===== src/rtl/block_lock_fsm.sv =====
// Receive-side 64b/66b block-lock controller: tests sync headers, commands gearbox slips, drives block_lock.
// Optional high-BER monitor compiled in with `define BLOCK_LOCK_HIBER_EN.
module block_lock_fsm #(
  parameter int unsigned HDR_WIDTH    = 2,
  parameter int unsigned SH_WINDOW    = 64,
  parameter int unsigned INVLD_LIMIT  = 16,
  parameter int unsigned SLIP_WAIT    = 32,
  parameter int unsigned HIBER_WINDOW = 195313
) (
  input  logic                               i_clk,
  input  logic                               i_reset_n,
  input  logic [HDR_WIDTH-1:0]               i_rx_hdr,
  input  logic                               i_rx_hdr_valid,
  output logic                               o_block_lock,
  output logic                               o_slip,
  output logic [$clog2(INVLD_LIMIT+1)-1:0]   o_sh_invld_cnt,
  output logic                               o_hi_ber
);

  localparam int unsigned SH_W   = $clog2(SH_WINDOW + 1);
  localparam int unsigned INV_W  = $clog2(INVLD_LIMIT + 1);
  localparam int unsigned WAIT_W = $clog2(SLIP_WAIT + 1);

  localparam logic [SH_W-1:0]   SH_MAX   = SH_W'(SH_WINDOW);
  localparam logic [INV_W-1:0]  INV_MAX  = INV_W'(INVLD_LIMIT);
  localparam logic [WAIT_W-1:0] WAIT_LD  = WAIT_W'(SLIP_WAIT);

  // Handshake: i_rx_hdr is sampled only on cycles with i_rx_hdr_valid=1; there is
  // no backpressure. o_slip is a single-cycle command, never on consecutive cycles.
  typedef enum logic [1:0] {
    ST_RESET_CNT = 2'd0,
    ST_TEST_SH   = 2'd1,
    ST_SLIP      = 2'd2,
    ST_WAIT      = 2'd3
  } state_t;

  state_t              state_q, state_d;
  logic [SH_W-1:0]     sh_cnt_q, sh_cnt_d;
  logic [INV_W-1:0]    invld_q, invld_d;
  logic [WAIT_W-1:0]   wait_q, wait_d;
  logic                lock_q, lock_d;
  logic                slip_q, slip_d;

  logic                hdr_ok;
  logic [SH_W-1:0]     sh_cnt_inc;
  logic [INV_W-1:0]    invld_inc;
  logic                win_end;

  assign hdr_ok = (i_rx_hdr == HDR_WIDTH'(2'b01)) || (i_rx_hdr == HDR_WIDTH'(2'b10));

  always_comb begin
    state_d    = state_q;
    sh_cnt_d   = sh_cnt_q;
    invld_d    = invld_q;
    wait_d     = wait_q;
    lock_d     = lock_q;
    sh_cnt_inc = (sh_cnt_q == SH_MAX) ? sh_cnt_q : sh_cnt_q + 1'b1;
    invld_inc  = (invld_q == INV_MAX) ? invld_q : invld_q + 1'b1;
    win_end    = (sh_cnt_inc == SH_MAX);

    case (state_q)
      ST_RESET_CNT: begin
        sh_cnt_d = '0;
        invld_d  = '0;
        state_d  = ST_TEST_SH;
      end
      ST_TEST_SH: begin
        if (i_rx_hdr_valid) begin
          sh_cnt_d = sh_cnt_inc;
          if (hdr_ok) begin
            if (win_end) begin
              if (invld_q == '0) lock_d = 1'b1;
              state_d = ST_RESET_CNT;
            end
          end else begin
            invld_d = invld_inc;
            // Hitting the invalid limit wins over a simultaneous window end.
            if (!lock_q || (invld_inc == INV_MAX)) begin
              state_d = ST_SLIP;
              lock_d  = 1'b0;
            end else if (win_end) begin
              state_d = ST_RESET_CNT;
            end
          end
        end
      end
      ST_SLIP: begin
        lock_d  = 1'b0;
        wait_d  = WAIT_LD;
        state_d = ST_WAIT;
      end
      ST_WAIT: begin
        if (i_rx_hdr_valid) begin
          if (wait_q <= WAIT_W'(1)) begin
            wait_d  = '0;
            state_d = ST_RESET_CNT;
          end else begin
            wait_d = wait_q - 1'b1;
          end
        end
      end
      default: state_d = ST_RESET_CNT;
    endcase

    slip_d = (state_d == ST_SLIP) && (state_q != ST_SLIP);
  end

  always_ff @(posedge i_clk) begin
    if (!i_reset_n) begin
      state_q  <= ST_RESET_CNT;
      sh_cnt_q <= '0;
      invld_q  <= '0;
      wait_q   <= '0;
      lock_q   <= 1'b0;
      slip_q   <= 1'b0;
    end else begin
      state_q  <= state_d;
      sh_cnt_q <= sh_cnt_d;
      invld_q  <= invld_d;
      wait_q   <= wait_d;
      lock_q   <= lock_d;
      slip_q   <= slip_d;
    end
  end

  assign o_block_lock   = lock_q;
  assign o_slip         = slip_q;
  assign o_sh_invld_cnt = invld_q;

`ifdef BLOCK_LOCK_HIBER_EN
  localparam int unsigned HB_W    = $clog2(HIBER_WINDOW);
  localparam int unsigned BER_LIM = 16;
  localparam int unsigned BER_W   = $clog2(BER_LIM + 1);

  logic [HB_W-1:0]  hb_cnt_q;
  logic [BER_W-1:0] ber_cnt_q;
  logic             hi_ber_q;
  logic             hb_end;

  assign hb_end = (hb_cnt_q == HB_W'(HIBER_WINDOW - 1));

  always_ff @(posedge i_clk) begin
    if (!i_reset_n) begin
      hb_cnt_q  <= '0;
      ber_cnt_q <= '0;
      hi_ber_q  <= 1'b0;
    end else begin
      hb_cnt_q <= hb_end ? '0 : hb_cnt_q + 1'b1;
      if (hb_end) begin
        hi_ber_q  <= lock_q && (ber_cnt_q >= BER_W'(BER_LIM));
        ber_cnt_q <= '0;
      end else if (lock_q && i_rx_hdr_valid && !hdr_ok && (ber_cnt_q != BER_W'(BER_LIM))) begin
        ber_cnt_q <= ber_cnt_q + 1'b1;
      end
      // The flag only has meaning while the link is aligned.
      if (!lock_q) hi_ber_q <= 1'b0;
    end
  end

  assign o_hi_ber = hi_ber_q;
`else
  // BER window length is irrelevant without the monitor; folded into a constant 0.
  localparam logic HIBER_ZERO_WIN = (HIBER_WINDOW == 0);
  assign o_hi_ber = 1'b0 & HIBER_ZERO_WIN;
`endif

endmodule

===== config.mk =====
export PLATFORM = ihp-sg13g2
export DESIGN_NAME = block_lock_fsm
export DESIGN_NICKNAME = d
export VERILOG_FILES = /design/src/rtl/block_lock_fsm.sv
export SDC_FILE = /design/constraint.sdc
export NUM_CORES = 1
export LEC_CHECK = 0
export ABC_AREA = 1
export BUFFER_PORTS_ARGS = -buffer_cell sg13g2_buf_4
export CAP_MARGIN = 20
export CORE_MARGIN = 20
export CORE_UTILIZATION = 35
export CTS_CLUSTER_DIAMETER = 120
export CTS_CLUSTER_SIZE = 7
export DETAILED_ROUTE_END_ITERATION = 16
export GPL_TIMING_DRIVEN = 0
export SYNTH_ARGS = -nofsm -noshare
export SYNTH_HDL_FRONTEND = slang
export SYNTH_SLANG_ARGS = --single-unit

===== constraint.sdc =====
create_clock -name i_clk -period 1 [get_ports i_clk]
set_input_delay 0.1 -clock i_clk [delete_from_list [all_inputs] [get_ports i_clk]]
set_output_delay 0.1 -clock i_clk [all_outputs]
set_load 0.1 [all_outputs]

==> flow_summary.toml, run 1 <==
[route]
metal2_length_um = 2180
wl_um = 4150
wl_metal4_um = 110
viasPerCell = 5.17
vias = 1194
final_antenna_net_count = 0
drt-initial-drc-count = 57
drt_pass1_iterations = 4
drc = 0
wl_per_cell_um = 18.0
dr_wl_metal3_um = 1860

[synthesis]
ys_types = 21
syn_inst = 172
yosysWarnings = 1
synthesis.area_um2 = 2340
ys_ff_latch = 22
ys_seq_area_frac = 0.461
yosys-top-cells-area = "dfrbpq_1, nand2_1, a21oi_1, inv_1, nor2_1"
syn_area_per_cell_um2 = 13.6
yosysTopAreaCellShare = 0.461
synth_area_leader_cell = "dfrbpq_1"

[timing]
drv_slew = 0
fin_skew_ns = 0.00378
setup_viol = 6
maxSlewHeadroom = 0.917
tightest_slew_ns = 0.207
finalCritPeriodShare = 1.22
fin_crit_ns = 1.22
worst_slack_ns = -0.217
drv_fanout = 0
fin_setup_tns_ns = -0.673
rsz0062_at_grt = "true"
whs_ns = 0.0754
finalHoldViolations = 0
max_freq_mhz = 822

[floorplanning]
row_count = 20
die_w_um = 122
fp.coreArea_um2 = 6130
ioPinCount = 13
initial_core_util = 0.381
die_h_um = 122
num_tap_cells = 0
die_area_um2 = 14800

[finish]
postLayoutCoreUtil = 0.486
diodes = 0
syn_to_final_growth_pct = 27.5
num-nets-final = 236
nFillCells = 377
layout-drive-gt1-share = 0.251

[grt]
grt_pass1_wl_um = 6880
gr-total-overflow = 0
grt_pass1_vias = 1230
antenna_found_initial = 0
grt_start_max_net_pins = 9
grt_use_total = 0.0430

[clocking]
cts_max_path_buffers = 2
postCtsHoldBufs = 0
h-tree-depth = 2
cts-buffers-inserted = 5
clkTransAtPathRegs_ns = 0.04
clock_latency_ns = 0.19
clock-sinks = 22
cts-root-buf = "buf_4"
tritoncts = "built"

[placed_design]
io_buffers = 11
place_ws_ns = -0.233
dp_hpwl_um = 2880
gp_congestion = 0.493

[worst_setup_path]
critPathKind = "reg2reg"
required_ns = 1.07
endpoint_kind = "flip-flop"
crit_fanout = 4
path_cells = "nand3_1, nor2_2, buf_1, buf_1, nand4_1, nand2_2, nor2_2, nand2_2, nand2_2, nand3_1, nand2_1, nor2b_2"
start_kind = "flip-flop"
cpPeakStageDelay_ns = 0.19
worstPathArrival_ns = 1.29
worst_path_most_repeated_cell = "nand2_2"
worst_path_max_delay_cell = "dfrbpq_2"

[hold_path]
hold_path_class = "in2reg"

[flow_run]
maxCapViolations = 0

[pwr]
p_leak_nw = 208
ir_drop_mv = 7.28
power.density_nw_per_um2 = 655

[outcome]
violations = "setup timing"
status = "finished with violations"
layer usage:
layer	part of all wire	GRT usage
Metal5	0	0
Metal3	0.45	0.0710
Metal4	0.027	0
Metal2	0.53	0.105
cells by family after synthesis:
logic type      after synthesis  synth area share
simple gates                 89             0.324
compound gates               30             0.117
buf+inv                      23            0.0551
flops                        22             0.461
xor+xnor                      6            0.0372
other cells                   2           0.00621
flip-flops by register name, indices dropped and copies added, names as in the netlist:
name / cells
sh_cnt_q: 7
wait_q: 6
o_sh_invld_cnt: 5
state_q: 2
o_block_lock: 1
o_slip: 1
timing repair:
action                     4_1_cts  5_1_grt
gates resized for setup          8       15
setup endpoints to repair       13       17
setup buffers                   13        7
pin swaps                        4       10
worst paths after layout:
check	start	end	slack [ns]	depth (start not counted)
max	sh_cnt_q[1]$_SDFFE_PN0P_	o_block_lock$_SDFFE_PN0P_	-0.22	12
min	i_reset_n	o_sh_invld_cnt[0]$_SDFFE_PN0P_	0.08	3
max reg2reg	sh_cnt_q[1]$_SDFFE_PN0P_	o_block_lock$_SDFFE_PN0P_	-0.22	12
min reg2reg	wait_q[4]$_SDFFE_PN0P_	wait_q[4]$_SDFFE_PN0P_	0.30	2
synthesized netlist by cell type:
cell type and instances:
nor4_1 1, nand2b_1 9, xor2_1 2, nand2_1 36, nor2_2 4, a22oi_1 1, nor2b_2 1, tiehi 1
nor3_1 3, nand4_1 6, tielo 1, buf_1 2, nand2b_2 1, dfrbpq_1 22, nand3_1 10, nor2_1 13
a21oi_1 25, inv_1 21, xnor2_1 4, nand2_2 5, o21ai_1 4
area by class of cell:
type                       count  area, um2  area share
buffer                         2       14.5     0.00487
clock buffer                   5       72.6      0.0243
clock inverter                 2       10.9     0.00365
inverter                      21        120      0.0402
multi-input combinational    125       1190       0.399
sequential                    22       1090       0.367
tie                           23        167      0.0560
timing repair buffer          31        312       0.105
critical path: cells and delay by family (launching register included):
kind | cells | cell delay, ns
simple gates | 10 | 0.74
flops | 1 | 0.19
buf+inv | 2 | 0.18
placed cells by master (no fill, tap or decap), drive strengths merged:
| cell type | netlist | layout |
|---|---|---|
| nand2 | 41 | 41 |
| a21oi | 25 | 25 |
| tiehi | 1 | 22 |
| nand2b | 10 | 10 |
| tielo | 1 | 1 |
| a22oi | 1 | 1 |
| buf | 2 | 38 |
| xor2 | 2 | 2 |
| nand4 | 6 | 6 |
| nor4 | 1 | 1 |
| nor2 | 17 | 17 |
| nor3 | 3 | 3 |
| o21ai | 4 | 4 |
| xnor2 | 4 | 4 |
| nand3 | 10 | 10 |
| dfrbpq | 22 | 22 |
| inv | 21 | 23 |
| nor2b | 1 | 1 |
metrics by stage:
stage | std cells | total power [mW] | area [um2]
after floorplan | 193 | 1.48 | 2510
after global placement | 204 | 1.55 | 2670
after detailed placement | 206 | 1.56 | 2680
after CTS | 226 | 1.95 | 2880
after global routing | 231 | 2.05 | 2980
final | 231 | 1.95 | 2980
where the power goes:
| part | internal [mW] | switching (mW) |
|---|---|---|
| logic | 0.0968 | 0.203 |
| registers | 1.25 | 0.0249 |
| clock network | 0.190 | 0.191 |
| total | 1.53 | 0.419 |
No activity file was read; power rests on OpenSTA's default activity.
==> run 2, diff against run 1 <==
--- a/config.mk
+++ b/config.mk
@@ -10,6 +10,7 @@
 export CAP_MARGIN = 20
 export CORE_MARGIN = 20
 export CORE_UTILIZATION = 35
+export CTS_BUF_LIST = sg13g2_buf_16
 export CTS_CLUSTER_DIAMETER = 120
 export CTS_CLUSTER_SIZE = 7
 export DETAILED_ROUTE_END_ITERATION = 16
==> run 2 against run 1 <==
Hold slack gained 0.058 ns; the flow still finishes with violations (setup timing); wire length grew 1.8%; total power grew 32%; critical path type unchanged; critical path depth is the same; flip-flop and latch count is the same; largest cell class unchanged; final cell count grew 0.87%; die area is the same; clock skew shrank 0.0032 ns; register-to-register slack is essentially flat; via count grew 1.5%.
==> flow_summary.toml, run 2 (synthesis results as in run 1) <==
[worst_setup_path]
worst_path_most_repeated_cell = "nand2_2"
cpPeakStageDelay_ns = 0.18
crit_buf_inv = 2
critPathKind = "reg2reg"
worstPathArrival_ns = 1.22
cp_num_cells = 12
critPathTopFamily = "simple AND/OR/NAND/NOR gates"
start_kind = "flip-flop"
required_ns = 1.02
worstRegToRegCells = 12
worst_path_max_delay_cell = "dfrbpq_2"
crit_fanout = 4
endpoint_kind = "flip-flop"
path_cells = "nand3_1, nor2_2, buf_1, buf_1, nand4_1, nand2_2, nor2_2, nand2_2, nand2_2, nand3_1, nand2_1, nor2b_2"

[finish]
diodes = 0
num-nets-final = 238
layout_common_cells = "nand2_1, a21oi_1, buf_1, tiehi, inv_1"
largest_reg_flops = 7
regMostFlops = "sh_cnt_q"
final_common_cell = "nand2_1"
layout-drive-gt1-share = 0.232
syn_to_final_growth_pct = 34.2

[floorplanning]
ioPinCount = 13
row_count = 20
die_h_um = 122
initial_core_util = 0.381
fp.coreArea_um2 = 6130
die_w_um = 122
die_area_um2 = 14800
num_tap_cells = 0

[timing]
max_freq_mhz = 827
drv_slew = 0
setup_viol = 5
whs_ns = 0.133
tightest_slew_ns = 0.193
finalCritPeriodShare = 1.21
drv_fanout = 0
rsz0062_at_grt = "true"
finalHoldViolations = 0
worst_slack_ns = -0.209
maxSlewHeadroom = 0.923
fin_skew_ns = 0.000617
fin_crit_ns = 1.21

[grt]
grt_use_total = 0.0444
grt_pass1_wl_um = 7050
grt_start_max_net_pins = 9
gr-total-overflow = 0
antenna_found_initial = 0
grt_pass1_vias = 1242

[clocking]
cts_max_path_buffers = 2
clock-sinks = 22
cts-buffers-inserted = 5
clkTransAtPathRegs_ns = 0.02
cts-root-buf = "buf_16"
h-tree-depth = 2
clock_latency_ns = 0.13
tritoncts = "built"

[outcome]
violations = "setup timing"
status = "finished with violations"

[route]
drt_pass1_iterations = 4
vias = 1212
drt-initial-drc-count = 70
viasPerCell = 5.20
wl_per_cell_um = 18.1
wl_um = 4220
drc = 0
final_antenna_net_count = 0

[flow_run]
maxCapViolations = 0

[hold_path]
hold_depth = 3
hold_path_class = "in2reg"

[pwr]
finalPower_mw = 2.58
ir_drop_mv = 12.2
power.density_nw_per_um2 = 822
p_leak_nw = 204

[placed_design]
io_buffers = 11
gp_congestion = 0.493
place_ws_ns = -0.233
dp_hpwl_um = 2880
==> run 2: power by group <==
part	internal (mW)	switching, mW	total [mW]
Clock	0.733	0.267	1.00
Combinational	0.0992	0.203	0.302
Sequential	1.25	0.0256	1.28
Total	2.08	0.495	2.58
==> run 2: layer usage <==
layer	up-vias	GRT usage	wire length, um
Metal1	678	-	-
Metal2	504	0.114	2210
Metal3	30	0.0693	1830
Metal4	0	0	183
Metal5	-	0	0
==> run 2: final timing paths <==
check / from / end / slack [ns]
worst max-delay path: sh_cnt_q[1]$_SDFFE_PN0P_ / o_block_lock$_SDFFE_PN0P_ / -0.21
worst min-delay path: i_reset_n / o_sh_invld_cnt[0]$_SDFFE_PN0P_ / 0.13
worst max register to register: sh_cnt_q[1]$_SDFFE_PN0P_ / o_block_lock$_SDFFE_PN0P_ / -0.21
worst min register to register: wait_q[4]$_SDFFE_PN0P_ / wait_q[4]$_SDFFE_PN0P_ / 0.29
==> run 2: what timing repair did <==
item                       4_1_cts  5_1_grt
setup endpoints to repair       16       17
pin swaps                        5        9
hold buffers                     0        0
setup buffers                   16        7
resized for setup                8       12
==> run 2: area by class of cell <==
class	count	area, um2
fillers	357	2990
multi-input cells	125	1180
flip-flops and latches	22	1090
repair buffers	33	323
clock buffers	5	227
tie cells	23	167
inverters	21	123
plain buffers	2	14.5
clock inverters	2	10.9
==> run 2: through the flow <==
| stage | instance area, um2 | instances | utilization | setup TNS [ns] |
|---|---|---|---|---|
| floorplan | 2510 | 193 | - | -0.545 |
| global placement | 2670 | 204 | 0.435 | -1.00 |
| detailed placement | 2680 | 206 | 0.438 | -0.965 |
| CTS | 3060 | 229 | 0.499 | -0.382 |
| global route | 3140 | 233 | 0.512 | -1.73 |
| finish | 3140 | 233 | 0.512 | -0.566 |
==> run 2: worst min-delay path: stages <==
cell and delay, ns:
buf_4 0.07, o21ai_1 0.04, a21oi_1 0.03
